### src/rtl/serial_add_pkg.sv
// serial_add_pkg
//   Shared definitions for the bit-serial adder sequencer.
//   - state_e   : sequencer state encoding (2'd3 is unused and recovers to IDLE)
//   - WIDTH_MAX : largest supported operand width
package serial_add_pkg;

    localparam int WIDTH_MAX = 32;

    typedef enum logic [1:0] {
        IDLE  = 2'd0,
        SHIFT = 2'd1,
        DONE  = 2'd2
    } state_e;

endpackage

### src/rtl/serial_add_ctrl_if.sv
// serial_add_ctrl_if
//   Request/result bundle between an operand requester (master) and the
//   bit-serial adder sequencer (slave).
//   master drives : start, abort, a, b, cin
//   slave drives  : busy, done, sum, cout, ovf
interface serial_add_ctrl_if
    import serial_add_pkg::*;
#(
    parameter int WIDTH = 8
);
    logic             start;
    logic             abort;
    logic [WIDTH-1:0] a;
    logic [WIDTH-1:0] b;
    logic             cin;
    logic             busy;
    logic             done;
    logic [WIDTH-1:0] sum;
    logic             cout;
    logic             ovf;

    modport master (
        output start, abort, a, b, cin,
        input  busy, done, sum, cout, ovf
    );

    modport slave (
        input  start, abort, a, b, cin,
        output busy, done, sum, cout, ovf
    );
endinterface

### src/rtl/full_adder.sv
// full_adder
//   Single 1-bit full adder cell, purely combinational.
//   Ports: a, b, cin -> sum, cout
module full_adder (
    input  logic a,
    input  logic b,
    input  logic cin,
    output logic sum,
    output logic cout
);
    assign sum  = a ^ b ^ cin;
    assign cout = (a & b) | (a & cin) | (b & cin);
endmodule

### src/rtl/serial_add_ctrl.sv
// serial_add_ctrl
//   Bit-serial adder sequencer: adds two WIDTH-bit operands one bit per clock
//   through one shared full_adder cell and a carry flip-flop.
//   Ports:
//     clk   - rising-edge clock
//     rst_n - asynchronous active-low reset
//     bus   - slave side of serial_add_ctrl_if
//             (start/abort/a/b/cin in; busy/done/sum/cout/ovf out)
//   Timing: start accepted at edge E0, WIDTH shift edges E1..EWIDTH, done high
//   for one cycle after EWIDTH, back to IDLE on the following edge.
module serial_add_ctrl
    import serial_add_pkg::*;
#(
    parameter int WIDTH = 8
) (
    input  logic                clk,
    input  logic                rst_n,
    serial_add_ctrl_if.slave    bus
);
    localparam int CNT_W = (WIDTH > 1) ? $clog2(WIDTH) : 1;
    localparam logic [CNT_W-1:0] CNT_LAST = CNT_W'(WIDTH - 1);
    localparam logic [CNT_W-1:0] CNT_MSB_CIN = CNT_W'(WIDTH - 2);

    state_e           state_q;
    logic [WIDTH-1:0] a_sr_q;
    logic [WIDTH-1:0] b_sr_q;
    logic [WIDTH-1:0] sum_sr_q;
    logic             carry_q;
    logic             msb_cin_q;
    logic [CNT_W-1:0] cnt_q;
    logic             busy_q;
    logic             done_q;
    logic [WIDTH-1:0] sum_q;
    logic             cout_q;
    logic             ovf_q;

    logic             fa_sum;
    logic             fa_cout;
    logic [WIDTH-1:0] sum_sr_d;

    full_adder u_fa (
        .a    (a_sr_q[0]),
        .b    (b_sr_q[0]),
        .cin  (carry_q),
        .sum  (fa_sum),
        .cout (fa_cout)
    );

    // Result bits enter at the MSB so after WIDTH shifts bit 0 sits at the LSB.
    assign sum_sr_d = {fa_sum, sum_sr_q[WIDTH-1:1]};

    always_ff @(posedge clk or negedge rst_n) begin
        if (!rst_n) begin
            state_q   <= IDLE;
            a_sr_q    <= '0;
            b_sr_q    <= '0;
            sum_sr_q  <= '0;
            carry_q   <= 1'b0;
            msb_cin_q <= 1'b0;
            cnt_q     <= '0;
            busy_q    <= 1'b0;
            done_q    <= 1'b0;
            sum_q     <= '0;
            cout_q    <= 1'b0;
            ovf_q     <= 1'b0;
        end else begin
            case (state_q)
                IDLE: begin
                    done_q <= 1'b0;
                    // start wins over a simultaneous abort here
                    if (bus.start) begin
                        a_sr_q  <= bus.a;
                        b_sr_q  <= bus.b;
                        carry_q <= bus.cin;
                        cnt_q   <= '0;
                        busy_q  <= 1'b1;
                        state_q <= SHIFT;
                    end
                end
                SHIFT: begin
                    // abort outranks the last-bit transition; results untouched
                    if (bus.abort) begin
                        busy_q  <= 1'b0;
                        state_q <= IDLE;
                    end else begin
                        a_sr_q   <= a_sr_q >> 1;
                        b_sr_q   <= b_sr_q >> 1;
                        sum_sr_q <= sum_sr_d;
                        carry_q  <= fa_cout;
                        cnt_q    <= cnt_q + 1'b1;
                        // carry leaving bit WIDTH-2 is the carry into the MSB
                        if (cnt_q == CNT_MSB_CIN) begin
                            msb_cin_q <= fa_cout;
                        end
                        if (cnt_q == CNT_LAST) begin
                            sum_q   <= sum_sr_d;
                            cout_q  <= fa_cout;
                            ovf_q   <= msb_cin_q ^ fa_cout;
                            done_q  <= 1'b1;
                            state_q <= DONE;
                        end
                    end
                end
                DONE: begin
                    done_q  <= 1'b0;
                    busy_q  <= 1'b0;
                    state_q <= IDLE;
                end
                default: begin
                    done_q  <= 1'b0;
                    busy_q  <= 1'b0;
                    state_q <= IDLE;
                end
            endcase
        end
    end

    assign bus.busy = busy_q;
    assign bus.done = done_q;
    assign bus.sum  = sum_q;
    assign bus.cout = cout_q;
    assign bus.ovf  = ovf_q;

endmodule
### src/flat_wrapper.sv
// flat-port wrapper written by rule: the top's interface ports become plain ports
module serial_add_ctrl_flat import serial_add_pkg::*;
#(
    parameter int WIDTH = 8
)
  (clk, rst_n, bus_start, bus_abort, bus_a, bus_b, bus_cin, bus_busy, bus_done, bus_sum, bus_cout, bus_ovf);
  serial_add_ctrl_if #(.WIDTH(WIDTH)) bus_i ();
  input  logic clk;
  input  logic rst_n;
  input wire logic [$bits(bus_i.start)-1:0] bus_start;
  input wire logic [$bits(bus_i.abort)-1:0] bus_abort;
  input wire logic [$bits(bus_i.a)-1:0] bus_a;
  input wire logic [$bits(bus_i.b)-1:0] bus_b;
  input wire logic [$bits(bus_i.cin)-1:0] bus_cin;
  output wire logic [$bits(bus_i.busy)-1:0] bus_busy;
  output wire logic [$bits(bus_i.done)-1:0] bus_done;
  output wire logic [$bits(bus_i.sum)-1:0] bus_sum;
  output wire logic [$bits(bus_i.cout)-1:0] bus_cout;
  output wire logic [$bits(bus_i.ovf)-1:0] bus_ovf;
  assign bus_i.start = bus_start;
  assign bus_i.abort = bus_abort;
  assign bus_i.a = bus_a;
  assign bus_i.b = bus_b;
  assign bus_i.cin = bus_cin;
  assign bus_busy = bus_i.busy;
  assign bus_done = bus_i.done;
  assign bus_sum = bus_i.sum;
  assign bus_cout = bus_i.cout;
  assign bus_ovf = bus_i.ovf;
  serial_add_ctrl #(.WIDTH(WIDTH)) u_core (.clk(clk), .rst_n(rst_n), .bus(bus_i));
endmodule
### config.mk
export PLATFORM = ihp-sg13g2
export DESIGN_NAME = serial_add_ctrl_flat
export DESIGN_NICKNAME = d
export VERILOG_FILES = /design/src/rtl/serial_add_pkg.sv /design/src/rtl/serial_add_ctrl_if.sv /design/src/rtl/full_adder.sv /design/src/rtl/serial_add_ctrl.sv /design/src/flat_wrapper.sv
export SDC_FILE = /design/constraint.sdc
export NUM_CORES = 1
export LEC_CHECK = 0
export ABC_AREA = 1
export BUFFER_PORTS_ARGS = -buffer_cell sg13g2_buf_2
export CAP_MARGIN = 0
export CORE_ASPECT_RATIO = 1.25
export CORE_MARGIN = 20
export CORE_UTILIZATION = 28
export CTS_BUF_LIST = sg13g2_buf_4 sg13g2_buf_8
export CTS_CLUSTER_DIAMETER = 200
export DETAILED_ROUTE_END_ITERATION = 6
export GPL_TIMING_DRIVEN = 0
export PLACE_DENSITY = 0.52
export SLEW_MARGIN = 20
export SYNTH_ARGS = -nofsm -noshare
export SYNTH_HDL_FRONTEND = slang
export SYNTH_HIERARCHICAL = 1
export SYNTH_SLANG_ARGS = --single-unit
export TNS_END_PERCENT = 5
### constraint.sdc
create_clock -name clk -period 1.92 [get_ports clk]
set_input_delay 0.48 -clock clk [delete_from_list [all_inputs] [get_ports clk]]
set_output_delay 0.48 -clock clk [all_outputs]
set_load 0.05 [all_outputs]
# --- Word-level counts from Yosys, hierarchy flattened ---
# Cells that the tools add are included.
word_totals:
  ff_bits: 43
  elab_cells: 61
classes:
  n_addsub: 1
  n_eq_ne: 8
  n_mux: 22
  n_bitwise: 9
  reduce_logical: 9
ops:
  columns: ["cell", "n"]
  rows:
  - ["$mux W8", 4]
  - ["$pmux W8 S2", 2]
  - ["$reduce_and A3 Y1", 3]
  - ["$reduce_and A2 Y1", 4]
  - ["$mux W1", 7]
  - ["$eq A3 B3 Y1 const B", 2]
  - ["$mux W2", 3]
  - ["$mux W3", 2]
  - ["$ne A2 B2 Y1 const B", 3]
  - ["$pmux W3 S2", 1]
  - ["$pmux W1 S2", 2]
  - ["$pmux W2 S2", 1]
  - ["$add A3 B1 Y3 const B", 1]
  - ["$and A1 B1 Y1", 3]
  - ["$ne A3 B2 Y1 const B", 1]
  - ["$xor A1 B1 Y1", 3]
  - ["$eq A2 B1 Y1 const B", 1]
  - ["$logic_not A2 Y1", 1]
  - ["$ne A2 B1 Y1 const B", 1]
  - ["$or A1 B1 Y1", 2]
  - ["$reduce_bool A2 Y1", 1]
  - ["$not A1 Y1", 1]

# --- Depth between registers and ports, before layout ---
# Gate-level depths: netlist of the first run.
logic_depth:
  word_depth: 5
  depth_mapped: 7

# --- Hierarchy ---
# Netlist of the first run, hierarchy kept.
by_module_without_submodules:
  columns: ["mod", "instances", "cells_per_inst", "area_each_um2"]
  rows:
  - ["serial_add_ctrl", 1, 237, 3617.9]
  - ["full_adder", 1, 7, 63.5]

# --- Least setup slack after synthesis of the first run ---
# No wires, ideal clock.
synth_timing:
  path_type: "input to register"
  from: "input port bus_abort"
  to: "register u_core.a_sr_q[0]"
  setup_ns: 0.119
  t_arrival_ns: 0.939
  required_time_ns: 1.801
  slack_ns: 0.862
  stages: 6
  path_buffers: 2
  path_cell_list: "nand3b_1 > buf_4 > nand2_2 > buf_2 > nand2_1 > nand2_1"
synth_via:
  elab_chain_len: 2
synth_rtl:
  columns: ["element", "line", "source"]
  rows:
  - ["start, declared", "flat_wrapper.sv:11", "input wire logic [$bits(bus_i.abort)-1:0] bus_abort;"]
  - ["$ne A2 B2 Y1 (no line)", null, null]
  - ["$reduce_and A3 Y1 (no line)", null, null]
  - ["end signal, assigned", "serial_add_ctrl.sv:72", "a_sr_q <= bus.a;"]
  - ["end signal, assigned", "serial_add_ctrl.sv:86", "a_sr_q <= a_sr_q >> 1;"]
  - ["end, declared", "serial_add_ctrl.sv:25", "logic [WIDTH-1:0] a_sr_q;"]
# Every way passes these cells.
# A chain may end at the register's enable or synchronous reset.

# --- Worst setup path after layout of the first run ---
layout_timing:
  from: "register u_core.state_q[0]"
  to: "register u_core.a_sr_q[5]"
layout_via:
  elab_chain_len: 3
layout_rtl:
  columns: ["element", "line", "source"]
  rows:
  - ["start, declared", "serial_add_ctrl.sv:24", "state_e state_q;"]
  - ["start signal, assigned", "serial_add_ctrl.sv:54", "state_q <= IDLE;"]
  - ["start signal, assigned", "serial_add_ctrl.sv:77", "state_q <= SHIFT;"]
  - ["start signal, assigned", "serial_add_ctrl.sv:84", "state_q <= IDLE;"]
  - ["$eq A2 B1 Y1 / $logic_not A2 Y1 (equally long branches)", "serial_add_ctrl.sv:67", "case (state_q)"]
  - ["$ne A2 B2 Y1 (no line) / $reduce_bool A2 Y1 (equally long branches)", null, null]
  - ["$reduce_and A3 Y1 (no line)", null, null]
# Several ways; a longest one is shown, not always the timed one.

==> flow_summary.toml, run 1 <==
[timing]
period_needed_ns = 1.47
fin_crit_sh = 0.765
tns_ns = 0
setup_viol = 0
slew_headroom = 0.901
rsz0062_at_grt = "no"
tightest_slew_ns = 0.249
hold_violations = 0
drv_fanout = 0
fin_skew_ns = 0.00554
holdWs_ns = 0.288
fmax_mhz = 681
final_max_slew_viol_count = 0

[layout]
area_growth_pct = 16.7
fillers = 873
register_area_um2 = 2060
final_nets = 330
instances_no_fill = 313
num_antenna_cells = 0
drive_gt1_frac = 0.169
multi_input_area_um2 = 1440

[setup_path]
crit_end = "u_core/a_sr_q[5]"
crit_start = "u_core/state_q[0]"
required_ns = 2.03
r2r-end = "u_core/a_sr_q[5]"
r2r_start = "u_core/state_q[0]"
end_kind = "register"
critical_path_arrival_ns = 1.58
setup.worst_path.class = "register to register"
critPathLaunchType = "register"
reg2reg_slack_ns = 0.45
cp_max_fo = 8
ff2ff_path_depth = 10

[cts]
cts.sinks = 42
clkTransAtPathRegs_ns = 0.05
clk_latency_ns = 0.23
cts_resized = 0
cts_setup_buffers = 0
clockBufferDepth = 2
cts_tree = "built"
cts_buffers = 9
htree_levels = 3
root_buffer = "buf_4"
postCtsHoldBufs = 0

[global_route]
grt_first_pass_wirelength_mm = 11.3
first_global_vias = 1831
gr-usage-all-layers = 0.0431
grt_start_max_net_pins = 9
grt-ovfl-total = 0
antenna_found_initial = 0

[route]
num_vias = 1698
firstDrtPassIters = 4
initialDrtViolationCount = 93
antenna_left = 0
wl_per_cell_um = 22.8
routed_wl_mm = 7.13
viasPerCell = 5.42
drc_errors = 0

[floorplanning]
initial_core_util = 0.289
coreArea_um2 = 12800
rows = 33
taps = 0
die_y_um = 168
ios = 33
die_w_um = 143
die-area_um2 = 24000

[hold_path]
hold_path_class = "register to register"
min_from = "u_core/sum_sr_q[6]"

[power_and_ir_drop]
total_leakage_power_nw = 539
p_per_area_nw_per_um2 = 591
ir_drop_mv = 5.15

[placement]
hpwl_mm = 5.52
routabilityCongestion = 0.497
numPortBuffers = 32
dp.cells = 298

[synthesis]
synth_top_flop_cell = "dfrbpq_1"
yosys_register_bits = 42
syn_area_per_cell_um2 = 15.1
synth.yosys.seq_area_share = 0.559
ys_types = 21
syn-instance-count = 244
syn_area_um2 = 3680
syn-num-nets = 265
yosysWarnings = 5

[run]
maxCapViolCount = 0

[outcome]
status = "finished, final reports clean"
[how the worst min path moves through the flow]
stage                         to  slack (ns)  cells after the start
6_report       u_core/bus.sum[5]        0.29                      2
5_1_grt        u_core/bus.sum[5]        0.31                      2
4_1_cts        u_core/bus.sum[5]        0.29                      2
3_5_place_dp   u_core/bus.sum[5]        0.28                      2
3_3_place_gp   u_core/bus.sum[5]        0.27                      2
2_1_floorplan  u_core/bus.sum[0]        0.26                      2
[critical path, stage by stage (launching register included)]
cell      delay [ns]
dfrbpq_1        0.20
buf_8           0.08
buf_1           0.17
nand3b_1        0.13
buf_4           0.10
buf_1           0.14
nand2_2         0.12
buf_2           0.12
buf_1           0.17
nand2_1         0.08
nand2_1         0.04
[synth_stat cells, types with 2 or more instances]
cell type	number	area (µm²)
o21ai_1	9	81.6
inv_1	9	49.0
nand2_2	2	21.8
nand2_1	114	827
buf_1	6	43.5
nor3_1	2	18.1
buf_2	4	36.3
a21oi_1	3	27.2
nand3_1	37	336
nor2_1	4	29.0
buf_4	2	29.0
nor2_2	2	21.8
dfrbpq_1	42	2060
[cell usage in the layout (no fill, tap or decap), types with 3 or more instances in the layout]
cell,netlist,final
nor2_1,4,4
buf_2,4,36
inv_1,9,15
nand3_1,37,37
nand2_1,114,114
o21ai_1,9,9
dfrbpq_1,42,42
buf_1,6,28
buf_4,2,11
a21oi_1,3,3
[sequential cells by signal (all words and copies together), names as in the netlist]
| name | flops |
|---|---|
| u_core/cnt_q | 3 |
| u_core/a_sr_q | 8 |
| u_core/sum_sr_q | 7 |
| u_core/bus.sum | 8 |
| u_core/bus.cout | 1 |
| u_core/bus.ovf | 1 |
| u_core/state_q | 2 |
| u_core/bus.busy | 1 |
| u_core/bus.done | 1 |
| u_core/msb_cin_q | 1 |
| u_core/b_sr_q | 8 |
| u_core/carry_q | 1 |
[power by group]
| group | internal, mW | switching (mW) | total, mW |
|---|---|---|---|
| registers | 1.54 | 0.104 | 1.64 |
| logic | 0.207 | 0.308 | 0.515 |
| clock network | 0.182 | 0.202 | 0.384 |
| total | 1.93 | 0.614 | 2.54 |
[per-layer routing]
layer / GRT usage / routed length [µm] / vias to the layer above
Metal1: - / - / 949
Metal2: 0.106 / 3890 / 741
Metal3: 0.0696 / 3220 / 8
Metal4: 0 / 23 / 0
Metal5: 0 / 0 / -
[kinds of logic after synthesis]
kind of cell | synth area share
DFF | 0.559
xor gates and xnor gates | 0.00789
buffers and inverters | 0.0513
and+or+nand+nor | 0.349
AOI/OAI and AO/OA | 0.0330
[final cells by class]
cell class | count | area share
flip-flops and latches | 42 | 0.479
inverters | 10 | 0.0131
multi-input cells | 179 | 0.334
repair buffers | 54 | 0.105
plain buffers | 13 | 0.0308
clock inverters | 6 | 0.00760
clock buffers | 9 | 0.0304
[metrics by stage]
| stage | power, mW | worst slack [ns] | area (µm²) | util |
|---|---|---|---|---|
| 6_report | 2.54 | 0.451 | 4290 | 0.337 |
| 5_1_grt | 2.68 | 0.314 | 4290 | 0.337 |
| 3_3_place_gp | 2.14 | 0.635 | 3970 | 0.311 |
| 2_1_floorplan | 2.00 | 0.862 | 3680 | - |
| 4_1_cts | 2.57 | 0.449 | 4290 | 0.337 |
| 3_5_place_dp | 2.18 | 0.319 | 4130 | 0.324 |
Power figures use the tool's default switching activity.
==> run 2: changes to the inputs <==
Clock period 1.92 ns to 1.45 ns, I/O delays scaled along.
==> run 2 against run 1 <==
Core utilization grew 0.057 points. Largest cell class unchanged. Clock skew about the same. Total power up 33%. Non-clock buffer count unchanged. Die area unchanged. Combinational power up 33%. Final cell count is the same. Sequential share of layout area shrank 0.081 points.
==> flow_summary.toml, run 2 (synthesis gave the netlist of run 1 again) <==
[power_and_ir_drop]
total_leakage_power_nw = 539
power_mw = 3.37
ir_drop_mv = 6.03
p_per_area_nw_per_um2 = 782

[placement]
preCtsSetupSlack_ns = -0.0339
numPortBuffers = 32
hpwl_mm = 5.52
routabilityCongestion = 0.497
dp.cells = 298

[hold_path]
hold_path_class = "register to register"

[setup_path]
critPathLaunchType = "register"
path_buf_inv = 6
crit_end = "u_core/a_sr_q[5]"
r2r-end = "u_core/a_sr_q[5]"
cp_max_fo = 8
critical_path_arrival_ns = 1.39
cpMostUsedCell = "buf_2"
cp_cell_sequence = "buf_8, buf_2, nand3b_1, buf_4, buf_2, nand2_2, buf_2, buf_2, nand2_1, nand2_1"
end_kind = "register"
ff2ff_path_depth = 10
reg2reg_slack_ns = 0.17
crit_start = "u_core/state_q[0]"
r2r_start = "u_core/state_q[0]"
cp_slowest_cell = "dfrbpq_1"
critical_path.max_stage_delay_ns = 0.20
path_depth = 10
path_delay_family = "buffers and inverters"
required_ns = 1.56
setup.worst_path.class = "register to register"

[cts]
clockBufferDepth = 2
cts.sinks = 42
cts_buffers = 9
clkTransAtPathRegs_ns = 0.05
postCtsHoldBufs = 0
clk_latency_ns = 0.23
htree_levels = 3
cts_tree = "built"
root_buffer = "buf_4"
cts_setup_buffers = 0

[route]
initialDrtViolationCount = 87
antenna_left = 0
routed_wl_mm = 7.13
drc_errors = 0
wl_per_cell_um = 22.8
viasPerCell = 5.43
firstDrtPassIters = 4
num_vias = 1701

[layout]
final_cell_mix = "114 x nand2_1, 42 x dfrbpq_1, 40 x buf_2"
fillers = 871
final_nets = 330
drive_gt1_frac = 0.182
num_antenna_cells = 0
final_common_cell = "nand2_1"
instances_no_fill = 313
area_growth_pct = 16.9

[timing]
rsz0062_at_grt = "no"
tightest_slew_ns = 0.244
hold_violations = 0
worst_slack_ns = 0.169
tns_ns = 0
drv_fanout = 0
final_max_slew_viol_count = 0
setup_viol = 0
fin_crit_sh = 0.883
period_needed_ns = 1.28
slew_headroom = 0.903
fin_skew_ns = 0.00540
fmax_mhz = 781

[floorplanning]
die_y_um = 168
die-area_um2 = 24000
rows = 33
coreArea_um2 = 12800
die_w_um = 143
initial_core_util = 0.289
taps = 0
ios = 33

[outcome]
status = "finished, final reports clean"

[global_route]
first_global_vias = 1831
antenna_found_initial = 0
gr-usage-all-layers = 0.0431
grt_start_max_net_pins = 9
grt_first_pass_wirelength_mm = 11.3
grt-ovfl-total = 0

[run]
maxCapViolCount = 0
-- run 2: cell types whose count changed in the layout (fill, tap and decap cells not counted) --
| cell | delta |
|---|---|
| buf_1 | -4 |
| buf_2 | +4 |
-- run 2: power by group --
part / switching [mW] / internal, mW
logic: 0.408 / 0.278
clock network: 0.266 / 0.240
registers: 0.138 / 2.03
-- run 2: area by class of cell --
type,count,area (µm²),area share
Sequential cell,42,2060,0.478
Inverter,10,56.2,0.0131
Timing Repair Buffer,54,457,0.106
Multi-Input combinational cell,179,1440,0.334
Clock inverter,6,32.7,0.00759
Buffer,13,132,0.0308
Clock buffer,9,131,0.0304
-- run 2: timing repair --
item                                    4_1_cts  5_1_grt
endpoints found under the setup margin        8       13
pin swaps                                     0        0
resized for setup                             1        3
-- run 2: worst reg2reg max path: stages, from the launching register on --
cell	delay (ns)
dfrbpq_1	0.20
buf_8	0.08
buf_2	0.12
nand3b_1	0.11
buf_4	0.10
buf_2	0.11
nand2_2	0.10
buf_2	0.12
buf_2	0.13
nand2_1	0.07
nand2_1	0.03
-- run 2: worst min-delay path by stage --
stage / start / end / slack, ns / cells after the start
after floorplan: u_core/sum_sr_q[1] / u_core/bus.sum[0] / 0.26 / 2
after global placement: u_core/sum_sr_q[6] / u_core/bus.sum[5] / 0.27 / 2
after detailed placement: u_core/sum_sr_q[6] / u_core/bus.sum[5] / 0.28 / 2
after CTS: u_core/sum_sr_q[6] / u_core/bus.sum[5] / 0.29 / 2
after global routing: bus_a[7] / u_core/a_sr_q[7] / 0.29 / 3
final: u_core/sum_sr_q[6] / u_core/bus.sum[5] / 0.29 / 2
-- run 2: stage by stage --
step	instance area, µm²	util	hold WS [ns]
finish	4300	0.337	0.288
global route	4300	0.337	0.295
CTS	4300	0.337	0.288
detailed placement	4130	0.324	0.275
global placement	3970	0.311	0.273
floorplan	3680	-	0.265
-- run 2: routing by layer --
layer,track usage,part of all wire,wire (µm)
Metal5,0,0,0
Metal4,0,0.0066,47
Metal3,0.0696,0.45,3210
Metal2,0.106,0.54,3870
